`src/rtl/uart_pkg.sv`:
```
// Shared types for the UART receive path: parity mode, FSM states,
// per-frame status bundle and the data-length clamp helper.
package uart_pkg;

  typedef enum logic [1:0] {
    PAR_NONE     = 2'b00,
    PAR_EVEN     = 2'b01,
    PAR_ODD      = 2'b10,
    PAR_NONE_ALT = 2'b11
  } parity_mode_t;

  typedef enum logic [2:0] {
    ST_IDLE,
    ST_START,
    ST_DATA,
    ST_PARITY,
    ST_STOP1,
    ST_STOP2,
    ST_BRK_WAIT
  } rx_state_t;

  typedef struct packed {
    logic brk;
    logic frame_err;
    logic parity_err;
  } rx_status_t;

  localparam int STATUS_W = 3;
  localparam int MIN_LEN  = 5;

  // Out-of-range lengths are pulled into 5..max_w.
  function automatic logic [3:0] clamp_len(
    input logic [3:0]  len,
    input int unsigned max_w
  );
    if (32'(len) < MIN_LEN) return 4'(MIN_LEN);
    if (32'(len) > max_w) return 4'(max_w);
    return len;
  endfunction

endpackage

```
`src/rtl/uart_rx_fifo.sv`:
```
// Synchronous first-word-fall-through FIFO.
// Ports: clk, rst (sync, active high), push/din, pop, dout (head, 0 when empty), full, empty.
module uart_rx_fifo #(
  parameter int WIDTH = 12,
  parameter int DEPTH = 4
) (
  input  logic             clk,
  input  logic             rst,
  input  logic             push,
  input  logic [WIDTH-1:0] din,
  input  logic             pop,
  output logic [WIDTH-1:0] dout,
  output logic             full,
  output logic             empty
);

  localparam int AW = $clog2(DEPTH);

  logic [WIDTH-1:0] mem [DEPTH];
  logic [AW:0]      wptr;
  logic [AW:0]      rptr;
  logic             do_push;
  logic             do_pop;

  assign empty = (wptr == rptr);
  assign full  = (wptr[AW] != rptr[AW]) &&
                 (wptr[AW-1:0] == rptr[AW-1:0]);

  // A push into a full FIFO is still taken when the head leaves
  // in the same cycle.
  assign do_pop  = pop & ~empty;
  assign do_push = push & (~full | do_pop);

  always_ff @(posedge clk) begin
    if (rst) begin
      wptr <= '0;
      rptr <= '0;
    end else begin
      if (do_push) wptr <= wptr + 1'b1;
      if (do_pop)  rptr <= rptr + 1'b1;
    end
  end

  always_ff @(posedge clk) begin
    if (do_push) mem[wptr[AW-1:0]] <= din;
  end

  assign dout = empty ? '0 : mem[rptr[AW-1:0]];

endmodule

```
`src/rtl/uart_rx_cfg.sv`:
```
// Configurable UART receiver: 2-FF sync, oversampled majority vote,
// frame FSM and FWFT output FIFO. Ports: rx in; data_len/parity_mode/
// two_stop config; m_data/m_status/m_valid/m_ready stream; overrun,
// clr_overrun, busy status.
module uart_rx_cfg
  import uart_pkg::*;
#(
  parameter int MAX_DATA_WIDTH = 9,
  parameter int SAMPLING_RATE  = 16,
  parameter int NUM_POLLS      = 5,
  parameter int FIFO_DEPTH     = 4
) (
  input  logic                      clk,
  input  logic                      rst,
  input  logic                      rx,
  input  logic [3:0]                data_len,
  input  logic [1:0]                parity_mode,
  input  logic                      two_stop,
  output logic [MAX_DATA_WIDTH-1:0] m_data,
  output logic [STATUS_W-1:0]       m_status,
  output logic                      m_valid,
  input  logic                      m_ready,
  output logic                      overrun,
  input  logic                      clr_overrun,
  output logic                      busy
);

  localparam int CW    = $clog2(SAMPLING_RATE);
  localparam int MID   = SAMPLING_RATE / 2 - 1;
  localparam int FIRST = MID - NUM_POLLS / 2 +
                         ((NUM_POLLS % 2 == 0) ? 1 : 0);
  localparam int LAST  = FIRST + NUM_POLLS - 1;
  localparam int DEC   = LAST + 1;
  localparam int VW    = $clog2(NUM_POLLS + 1);
  localparam int MAJ   = NUM_POLLS / 2 + 1;
  localparam int EW    = MAX_DATA_WIDTH + STATUS_W;

  logic [1:0]                sync_q;
  logic                      sync_rx;
  rx_state_t                 state;
  rx_state_t                 state_nxt;
  logic [CW-1:0]             clk_cnt;
  logic [VW-1:0]             ones;
  logic [3:0]                idx;
  logic [3:0]                len_q;
  parity_mode_t              pmode_q;
  logic                      two_stop_q;
  logic [MAX_DATA_WIDTH-1:0] data_q;
  logic                      par_bit;
  logic                      par_err;
  logic                      frame_err;

  logic                      bit_end;
  logic                      dec;
  logic                      in_win;
  logic                      vote;
  logic                      par_en;
  logic                      exp_par;
  logic                      is_brk;
  logic                      commit;
  logic                      reject;
  logic                      brk;
  rx_status_t                status_c;
  logic [MAX_DATA_WIDTH-1:0] data_c;
  logic [EW-1:0]             fifo_dout;
  logic                      fifo_full;
  logic                      fifo_empty;
  logic                      pop;

  assign sync_rx = sync_q[1];
  assign bit_end = (clk_cnt == CW'(SAMPLING_RATE - 1));
  assign dec     = (clk_cnt == CW'(DEC));
  assign in_win  = (clk_cnt >= CW'(FIRST)) &&
                   (clk_cnt <= CW'(LAST));
  assign vote    = (ones >= VW'(MAJ));
  assign par_en  = (pmode_q == PAR_EVEN) ||
                   (pmode_q == PAR_ODD);
  assign exp_par = (^data_q) ^ (pmode_q == PAR_ODD);
  // Line held low through data, parity and first stop bit.
  assign is_brk  = ~vote && (data_q == '0) &&
                   (~par_en || ~par_bit);

  always_comb begin
    state_nxt = state;
    commit    = 1'b0;
    reject    = 1'b0;
    brk       = 1'b0;
    unique case (state)
      ST_IDLE: begin
        if (!sync_rx) state_nxt = ST_START;
      end
      ST_START: begin
        if (dec && vote) begin
          state_nxt = ST_IDLE;
          reject    = 1'b1;
        end else if (bit_end) begin
          state_nxt = ST_DATA;
        end
      end
      ST_DATA: begin
        if (bit_end && (idx == len_q - 4'd1))
          state_nxt = par_en ? ST_PARITY : ST_STOP1;
      end
      ST_PARITY: begin
        if (bit_end) state_nxt = ST_STOP1;
      end
      ST_STOP1: begin
        // Commit on the decision cycle so a start edge right
        // after the stop bit is still caught.
        if (dec && is_brk) begin
          commit    = 1'b1;
          brk       = 1'b1;
          state_nxt = ST_BRK_WAIT;
        end else if (dec && !two_stop_q) begin
          commit    = 1'b1;
          state_nxt = ST_IDLE;
        end else if (bit_end) begin
          state_nxt = ST_STOP2;
        end
      end
      ST_STOP2: begin
        if (dec) begin
          commit    = 1'b1;
          state_nxt = ST_IDLE;
        end
      end
      ST_BRK_WAIT: begin
        if (sync_rx) state_nxt = ST_IDLE;
      end
      default: state_nxt = ST_IDLE;
    endcase
  end

  always_comb begin
    status_c.brk        = brk;
    status_c.frame_err  = brk | frame_err | ~vote;
    status_c.parity_err = ~brk & par_err;
    data_c              = brk ? '0 : data_q;
  end

  always_ff @(posedge clk) begin
    if (rst) begin
      sync_q     <= 2'b11;
      state      <= ST_IDLE;
      clk_cnt    <= '0;
      ones       <= '0;
      idx        <= '0;
      len_q      <= 4'(MIN_LEN);
      pmode_q    <= PAR_NONE;
      two_stop_q <= 1'b0;
      data_q     <= '0;
      par_bit    <= 1'b0;
      par_err    <= 1'b0;
      frame_err  <= 1'b0;
    end else begin
      sync_q <= {sync_q[0], rx};
      state  <= state_nxt;
      if (state == ST_IDLE) begin
        clk_cnt <= '0;
        ones    <= '0;
        if (!sync_rx) begin
          len_q      <= clamp_len(data_len, MAX_DATA_WIDTH);
          pmode_q    <= parity_mode_t'(parity_mode);
          two_stop_q <= two_stop;
          data_q     <= '0;
          idx        <= '0;
          par_bit    <= 1'b0;
          par_err    <= 1'b0;
          frame_err  <= 1'b0;
        end
      end else begin
        clk_cnt <= bit_end ? '0 : clk_cnt + 1'b1;
        ones    <= bit_end ? '0 : ones + VW'(in_win & sync_rx);
      end
      if (state == ST_DATA && dec) data_q[idx] <= vote;
      if (state == ST_DATA && bit_end) idx <= idx + 4'd1;
      if (state == ST_PARITY && dec) begin
        par_bit <= vote;
        par_err <= (vote != exp_par);
      end
      if (state == ST_STOP1 && dec) frame_err <= ~vote;
    end
  end

  assign pop     = m_valid & m_ready;
  assign m_valid = ~fifo_empty;

  always_ff @(posedge clk) begin
    if (rst) begin
      overrun <= 1'b0;
    end else if (commit && fifo_full && !pop) begin
      overrun <= 1'b1;
    end else if (clr_overrun) begin
      overrun <= 1'b0;
    end
  end

  assign busy = (state != ST_IDLE) && (state != ST_BRK_WAIT) &&
                !commit && !reject;

  uart_rx_fifo #(
    .WIDTH (EW),
    .DEPTH (FIFO_DEPTH)
  ) u_fifo (
    .clk   (clk),
    .rst   (rst),
    .push  (commit),
    .din   ({status_c, data_c}),
    .pop   (pop),
    .dout  (fifo_dout),
    .full  (fifo_full),
    .empty (fifo_empty)
  );

  assign {m_status, m_data} = fifo_dout;

endmodule

```
`config.mk`:
```
export PLATFORM = asap7
export DESIGN_NAME = uart_rx_cfg
export DESIGN_NICKNAME = d
export VERILOG_FILES = /design/src/rtl/uart_pkg.sv /design/src/rtl/uart_rx_fifo.sv /design/src/rtl/uart_rx_cfg.sv
export SDC_FILE = /design/constraint.sdc
export NUM_CORES = 1
export LEC_CHECK = 0
export BUFFER_PORTS_ARGS = -buffer_cell BUFx2_ASAP7_75t_R
export CELL_PAD_IN_SITES_DETAIL_PLACEMENT = 0
export CELL_PAD_IN_SITES_GLOBAL_PLACEMENT = 1
export CORE_MARGIN = 1
export CORE_UTILIZATION = 35
export CORNER = WC
export CTS_CLUSTER_DIAMETER = 20
export DETAILED_ROUTE_END_ITERATION = 7
export PLACE_DENSITY_LB_ADDON = 0.1
export SETUP_SLACK_MARGIN = 10.0
export SYNTH_ARGS = -nofsm -noshare
export SYNTH_HDL_FRONTEND = slang
export SYNTH_SLANG_ARGS = --single-unit
```
`constraint.sdc`:
```
# times in ps, capacitances in fF
create_clock -name clk -period 420 [get_ports clk]
set_clock_uncertainty 15 [all_clocks]
set_input_delay 0 -clock clk [delete_from_list [all_inputs] [get_ports clk]]
set_output_delay 0 -clock clk [all_outputs]
set_load 5 [all_outputs]
```
==> flow_summary_export.csv, run 1 <==
group,metric,value,unit
logic_synthesis,yosys.cell_types.count,35,
clock_tree,clkTransAtPathRegs,49,ps
route,drt-total-wl,1.63,mm
critical_path,cp_top_family,"compound AO/OA/AOI/OAI gates",
clock_tree,number_of_sinks_on_the_clock_net,92,
logic_synthesis,synth_area_per_cell,0.127,sq um
power,vdd_ir_drop_max,1.82,mV
global_routing,grt-ovfl-total,0,
timing,setup_ws,-97.5,ps
logic_synthesis,synth_most_common_cell,"DFFHQNx1_ASAP7_75t_R",
place,gp_congestion,0.556,
critical_path,path_class,"reg2out",
global_routing,grt_max_degree,18,
critical_path,worstPathCellList,"XNOR2x2 -> OA211x2 -> AO21x2 -> BUFx6f -> AO32x1 -> AO21x1 -> INVx1 -> BUFx3",
floorplan,io_pins,27,
critical_path,cp.required,405,ps
min_path,worstHoldPathType,"in2reg",
clock_tree,clock_latency,99,ps
logic_synthesis,synth_async_reset_ratio,0,
clock_tree,tritoncts_buffers,9,
clock_tree,root_buffer,"BUFx4_ASAP7_75t_R",
logic_synthesis,synth.cells.most_frequent,"DFFHQNx1_ASAP7_75t_R, AND3x1_ASAP7_75t_R, INVx1_ASAP7_75t_R",
critical_path,worst_setup_path_start_kind,"flip-flop",
global_routing,grt_first_pass_wirelength,2.60,mm
floorplan,design.die.area,267,sq um
critical_path,critical_path_peak_fanout,2,
logic_synthesis,post-synth-top-area-fraction,0.372,
clock_tree,cts_tree,"built",
logic_synthesis,ys.warnings.count,1,
critical_path,timing.reg2reg.worst_path_depth,9,
clock_tree,htree_levels,3,
logic_synthesis,netlist_instances,566,
critical_path,cp_slowest_stage_delay,92,ps
status,run_status,"finished with violations",
status,failed_checks,"setup timing",
run,max-cap-violations,0,
floorplan,fp-row-count,52,
timing,finalSetupViolations,82,
clock_tree,cts-root-to-sink-buffers,2,
global_routing,grt_pass1_vias,5339,
logic_synthesis,post_synth_instance_area,72.1,sq um
critical_path,number_of_buffers_and_inverters_on_the_critical_path,3,
logic_synthesis,yosys-top-cells-area,"DFFHQNx1_ASAP7_75t_R, AOI21x1_ASAP7_75t_R, AND3x1_ASAP7_75t_R",
critical_path,path_depth,8,
route,drc,0,
logic_synthesis,netlist.top_cell.by_area,"DFFHQNx1_ASAP7_75t_R",
critical_path,critical-path-slowest-cell,"DFFHQNx1_ASAP7_75t_R",
route,dr.first_iter.drc_count,125,
timing,worst_max_slew_pin_slew,174,ps
floorplan,initial_core_util,0.359,
timing,timing_max_transition_violations_final,0,
place,place_hpwl,1.20,mm
route,detail_route.first_pass.iterations,4,
finish,post_route_non_filler_standard_cell_count,852,
timing,grt_setup_unrepaired,"yes",
critical_path,crit_arrival,503,ps
power,pwr_density_cell,5230,nW/um^2
power,cellLeakagePower,1520,nW
logic_synthesis,postSynthRegisterBits,92,
place,instance_count_after_placement_with_tap_cells_included,769,
finish,final_util,0.469,
route,detailroute.via_count,5537,
finish,final_layout_size_suffix_gt1_frac,0.489,
place,io_buffer_count,26,
logic_synthesis,synthesis.nets,578,
floorplan,core_area,201,sq um
logic_synthesis,postSynth.topFlopCell,"DFFHQNx1_ASAP7_75t_R",
finish,antenna_cells,0,
critical_path,end_kind,"primary output",
floorplan,dieHeight,16.4,um
global_routing,grt.total_usage,0.0768,
finish,fin_nets,755,
timing,timing.max_slew.rel_slack,0.456,
logic_synthesis,synth-seq-area-share,0.372,
min_path,min_path_cells,5,
finish,area_delta_synth_final,30.6,%
route,vias_per_cell,6.50,
timing,finalHoldViolCount,0,
route,post_drt_wl_per_cell,1.92,um
timing,period_share,1.23,
route,postRouteAntennaNets,0,
floorplan,floorplan.die.width,16.4,um
timing,clock.fmax,1.93,GHz
timing,finalCriticalPeriod,518,ps
metal layers:
layer | routed length [um] | track usage | vias up
M6 | 0 | 0 | 0
M5 | 24 | 0.0182 | 0
M4 | 69 | 0.0134 | 20
M7 | 0 | 0 | -
M1 | - | - | 2318
M3 | 858 | 0.167 | 164
M2 | 681 | 0.171 | 3035
sequential cells by signal, summed over array words and instances (netlist names), named ones only:
name         cells
data_q           9
idx              4
len_q            4
state            3
u_fifo.wptr      3
clk_cnt          4
ones             3
par_bit          1
sync_q           2
u_fifo.mem      48
frame_err        1
pmode_q          2
u_fifo.rptr      3
par_err          1
two_stop_q       1
overrun          1
path summary, 6_finish.rpt:
path             startpoint               end  slack (ps)
min          parity_mode[1]        pmode_q[1]           7
max              pmode_q[1]              busy         -98
min reg2reg       sync_q[0]         sync_q[1]          53
max reg2reg      pmode_q[1]  u_fifo.mem[0][7]         -77
metrics by stage:
| stage | TNS, ps | worst slack (ps) | hold slack (ps) | instance area (sq um) | power, mW |
|---|---|---|---|---|---|
| CTS | -3556 | -102 | 3.49 | 92.5 | 0.486 |
| detailed placement | -1474 | -36.2 | 26.8 | 83.3 | 0.329 |
| floorplan | -2246 | -60.2 | 1.36 | 72.4 | 0.299 |
| global route | -4978 | -123 | 0.503 | 94.2 | 0.507 |
| global placement | -1248 | -29.5 | 26.1 | 83.3 | 0.329 |
| finish | -3729 | -97.5 | 6.62 | 94.2 | 0.493 |
cell usage in the layout, fill, tap and decap left out, types with 5 or more instances in the layout:
master,n
XNOR2x2_ASAP7_75t_R,15
BUFx3_ASAP7_75t_R,34
DFFHQNx1_ASAP7_75t_R,91
OA21x2_ASAP7_75t_R,35
NAND2x1_ASAP7_75t_R,37
NAND2x2_ASAP7_75t_R,6
OAI21x1_ASAP7_75t_R,5
BUFx6f_ASAP7_75t_R,43
AND3x2_ASAP7_75t_R,5
AOI21x1_ASAP7_75t_R,53
OR3x1_ASAP7_75t_R,29
AND2x2_ASAP7_75t_R,14
OR4x1_ASAP7_75t_R,6
BUFx4_ASAP7_75t_R,9
OA211x2_ASAP7_75t_R,37
AO21x1_ASAP7_75t_R,20
AND4x1_ASAP7_75t_R,7
AND3x1_ASAP7_75t_R,51
NOR2x1_ASAP7_75t_R,13
INVx1_ASAP7_75t_R,51
BUFx2_ASAP7_75t_R,127
OR2x2_ASAP7_75t_R,9
kinds of logic after synthesis:
family / share of synthesized area
AO/OA/AOI/OAI: 0.252
AND/OR/NAND/NOR: 0.253
flip-flops: 0.372
buffers and inverters: 0.0809
XOR/XNOR: 0.0423
layout make-up:
class / count / area [sq um]
Tap cell: 104 / 3.03
Clock inverter: 3 / 0.569
Timing Repair Buffer: 206 / 18.9
Clock buffer: 13 / 1.97
Inverter: 56 / 2.54
Multi-Input combinational cell: 378 / 40.4
Sequential cell: 92 / 26.8
Fill cell: 1052 / 107
report_power, final:
part / total, mW / switching, mW / internal, mW
clock: 0.154 / 0.0772 / 0.0770
sequential: 0.218 / 0.00489 / 0.213
combinational: 0.121 / 0.0538 / 0.0655
worst register-to-register path, delay by kind of cell (launching register included):
kind / cells / stage delay [ps]
buf+inv: 3 / 102
flops: 1 / 92
xor+xnor: 1 / 64
simple gates: 1 / 30
compound gates: 4 / 170
what timing repair did:
item	CTS	global route
setup endpoints to repair	87	92
pin swaps	30	24
gates cloned	8	0
endpoints found under the hold margin	33	0
resized for setup	96	27
hold buffers	30	0
setup buffers	19	12
Power figures use the tool's default switching activity.
==> run 2, diff against run 1 <==
--- a/config.mk
+++ b/config.mk
@@ -9,7 +9,7 @@
 export CELL_PAD_IN_SITES_DETAIL_PLACEMENT = 0
 export CELL_PAD_IN_SITES_GLOBAL_PLACEMENT = 1
 export CORE_MARGIN = 1
-export CORE_UTILIZATION = 35
+export CORE_UTILIZATION = 44
 export CORNER = WC
 export CTS_CLUSTER_DIAMETER = 20
 export DETAILED_ROUTE_END_ITERATION = 7
==> run 2 against run 1 <==
The flow still finishes with violations (setup timing). Power shrank 6.5%. First-iteration DRC count down 6.4%. Sequential power hardly changed. Utilization up 11 points. Critical path type unchanged. Critical endpoint unchanged. Largest power group unchanged. Highest routed layer unchanged.
==> flow_summary_export.csv, run 2 (synthesis results as in run 1) <==
group,metric,value,unit
status,run_status,"finished with violations",
status,failed_checks,"setup timing",
route,vias_per_cell,6.72,
critical_path,cp_top_family,"compound AO/OA/AOI/OAI gates",
finish,area_delta_synth_final,30.5,%
timing,period_share,1.23,
critical_path,cp.required,405,ps
global_routing,grt-ovfl-total,0,
finish,final_layout_size_suffix_gt1_frac,0.492,
floorplan,io_pins,27,
floorplan,fp-row-count,47,
floorplan,dieHeight,14.8,um
place,place_hpwl,1.14,mm
timing,finalCriticalPeriod,516,ps
clock_tree,root_buffer,"BUFx4_ASAP7_75t_R",
floorplan,core_area,162,sq um
critical_path,timing.critical_path.mode_cell,"BUFx3_ASAP7_75t_R",
floorplan,initial_core_util,0.446,
route,post_drt_wl_per_cell,1.92,um
timing,setup_ws,-95.8,ps
route,routedLengthm2,629,um
timing,timing_max_transition_violations_final,0,
timing,timing.setup.tns,-4533,ps
route,routed-wl-m3,870,um
route,postRouteAntennaNets,0,
min_path,worstHoldPathType,"in2reg",
finish,layout.cells.most_common,"BUFx2_ASAP7_75t_R",
timing,finalSetupViolations,78,
global_routing,grt.total_usage,0.0931,
floorplan,floorplan.die.width,14.8,um
clock_tree,clkTransAtPathRegs,43,ps
timing,timing.max_slew.rel_slack,0.386,
route,m4_length,84,um
finish,fin_nets,755,
timing,clock.fmax,1.94,GHz
timing,worst_max_slew_pin_slew,197,ps
route,drc,0,
critical_path,worst_setup_path_start_kind,"flip-flop",
critical_path,critical_path_peak_fanout,2,
clock_tree,clock_latency,97,ps
timing,grt_setup_unrepaired,"yes",
global_routing,grt_max_degree,19,
floorplan,design.die.area,219,sq um
global_routing,grt_pass1_vias,5376,
route,detail_route.first_pass.iterations,4,
critical_path,crit_arrival,501,ps
clock_tree,cts_tree,"built",
power,cellLeakagePower,1530,nW
finish,final_util,0.582,
critical_path,path_class,"reg2out",
finish,largest_reg_flops,48,
clock_tree,tritoncts_buffers,9,
power,vdd_ir_drop_max,1.76,mV
critical_path,cp_slowest_stage_delay,90,ps
route,drt-total-wl,1.62,mm
critical_path,end_kind,"primary output",
clock_tree,cts-root-to-sink-buffers,2,
critical_path,number_of_buffers_and_inverters_on_the_critical_path,3,
finish,antenna_cells,0,
run,max-cap-violations,0,
critical_path,setup.reg_to_reg.worst_slack,-95,ps
power,pwr_density_cell,4890,nW/um^2
clock_tree,htree_levels,3,
route,dr.first_iter.drc_count,117,
route,detailroute.via_count,5657,
global_routing,grt_first_pass_wirelength,2.53,mm
clock_tree,number_of_sinks_on_the_clock_net,92,
critical_path,critical-path-slowest-cell,"DFFHQNx1_ASAP7_75t_R",
place,gp_congestion,0.542,
timing,finalHoldViolCount,0,
finish,layout_common_cells,"BUFx2_ASAP7_75t_R, DFFHQNx1_ASAP7_75t_R, AND3x1_ASAP7_75t_R, AOI21x1_ASAP7_75t_R, INVx1_ASAP7_75t_R",
timing,whs,9.64,ps
place,pre_cts_slack,-29.4,ps
place,io_buffer_count,26,
critical_path,worstPathCellList,"XNOR2x2 -> OA211x2 -> AO21x2 -> BUFx3 -> AO32x1 -> AO21x1 -> INVx1 -> BUFx3",
[run 2: cell types whose count changed in the layout (fill, tap and decap cells not counted), moves of 2 or more]
cell,before,now
AND3x1_ASAP7_75t_R,51,53
AND3x2_ASAP7_75t_R,5,2
BUFx10_ASAP7_75t_R,3,0
BUFx12f_ASAP7_75t_R,1,4
BUFx2_ASAP7_75t_R,127,120
BUFx3_ASAP7_75t_R,34,38
BUFx4f_ASAP7_75t_R,1,3
NAND2x1_ASAP7_75t_R,37,35
NAND2x2_ASAP7_75t_R,6,8
[run 2: metrics by stage]
step           instance area, sq um  power [mW]  instances
3_5_place_dp                   82.3       0.328        751
3_3_place_gp                   82.3       0.328        751
4_1_cts                        91.3       0.446        825
2_1_floorplan                  72.4       0.299        566
5_1_grt                        94.1       0.473        842
6_report                       94.1       0.460        842
[run 2: final cells by class]
class	count	area, sq um
Clock inverter	3	0.248
Clock buffer	13	1.30
Tap cell	94	2.74
Multi-Input combinational cell	379	40.9
Sequential cell	92	26.8
Timing Repair Buffer	205	19.5
Inverter	56	2.52
Fill cell	865	67.6
[run 2: worst paths after layout]
kind,from,endpoint,cells past startpoint
min,rst,data_q[3],4
max reg2reg,pmode_q[1],u_fifo.mem[0][2],11
max,pmode_q[1],busy,8
min reg2reg,sync_q[0],sync_q[1],1
[run 2: what timing repair did]
action                                  in CTS  in global routing
endpoints found under the setup margin      89                 88
gates cloned                                 7                  1
hold buffers                                30                  0
gates resized for setup                    106                 34
endpoints found under the hold margin       30                  0
pin swaps                                   46                 30
setup buffers                               28                 17
[run 2: worst min-delay path: stages]
cell	delay, ps
BUFx2_ASAP7_75t_R	20
BUFx2_ASAP7_75t_R	25
BUFx2_ASAP7_75t_R	68
AOI21x1_ASAP7_75t_R	27
[run 2: per-layer routing]
layer | up-vias | share of wire | track usage
M6 | 0 | 0 | 0
M4 | 30 | 0.052 | 0.0157
M5 | 0 | 0.019 | 0.0273
M7 | - | 0 | 0
M3 | 202 | 0.54 | 0.210
M2 | 3106 | 0.39 | 0.194
M1 | 2319 | - | -
[run 2: report_power, final]
part / leakage (nW) / internal (mW) / switching [mW]
clock network: 24.4 / 0.0434 / 0.0693
logic: 1230 / 0.0712 / 0.0567
registers: 272 / 0.213 / 0.00552
total: 1530 / 0.327 / 0.131
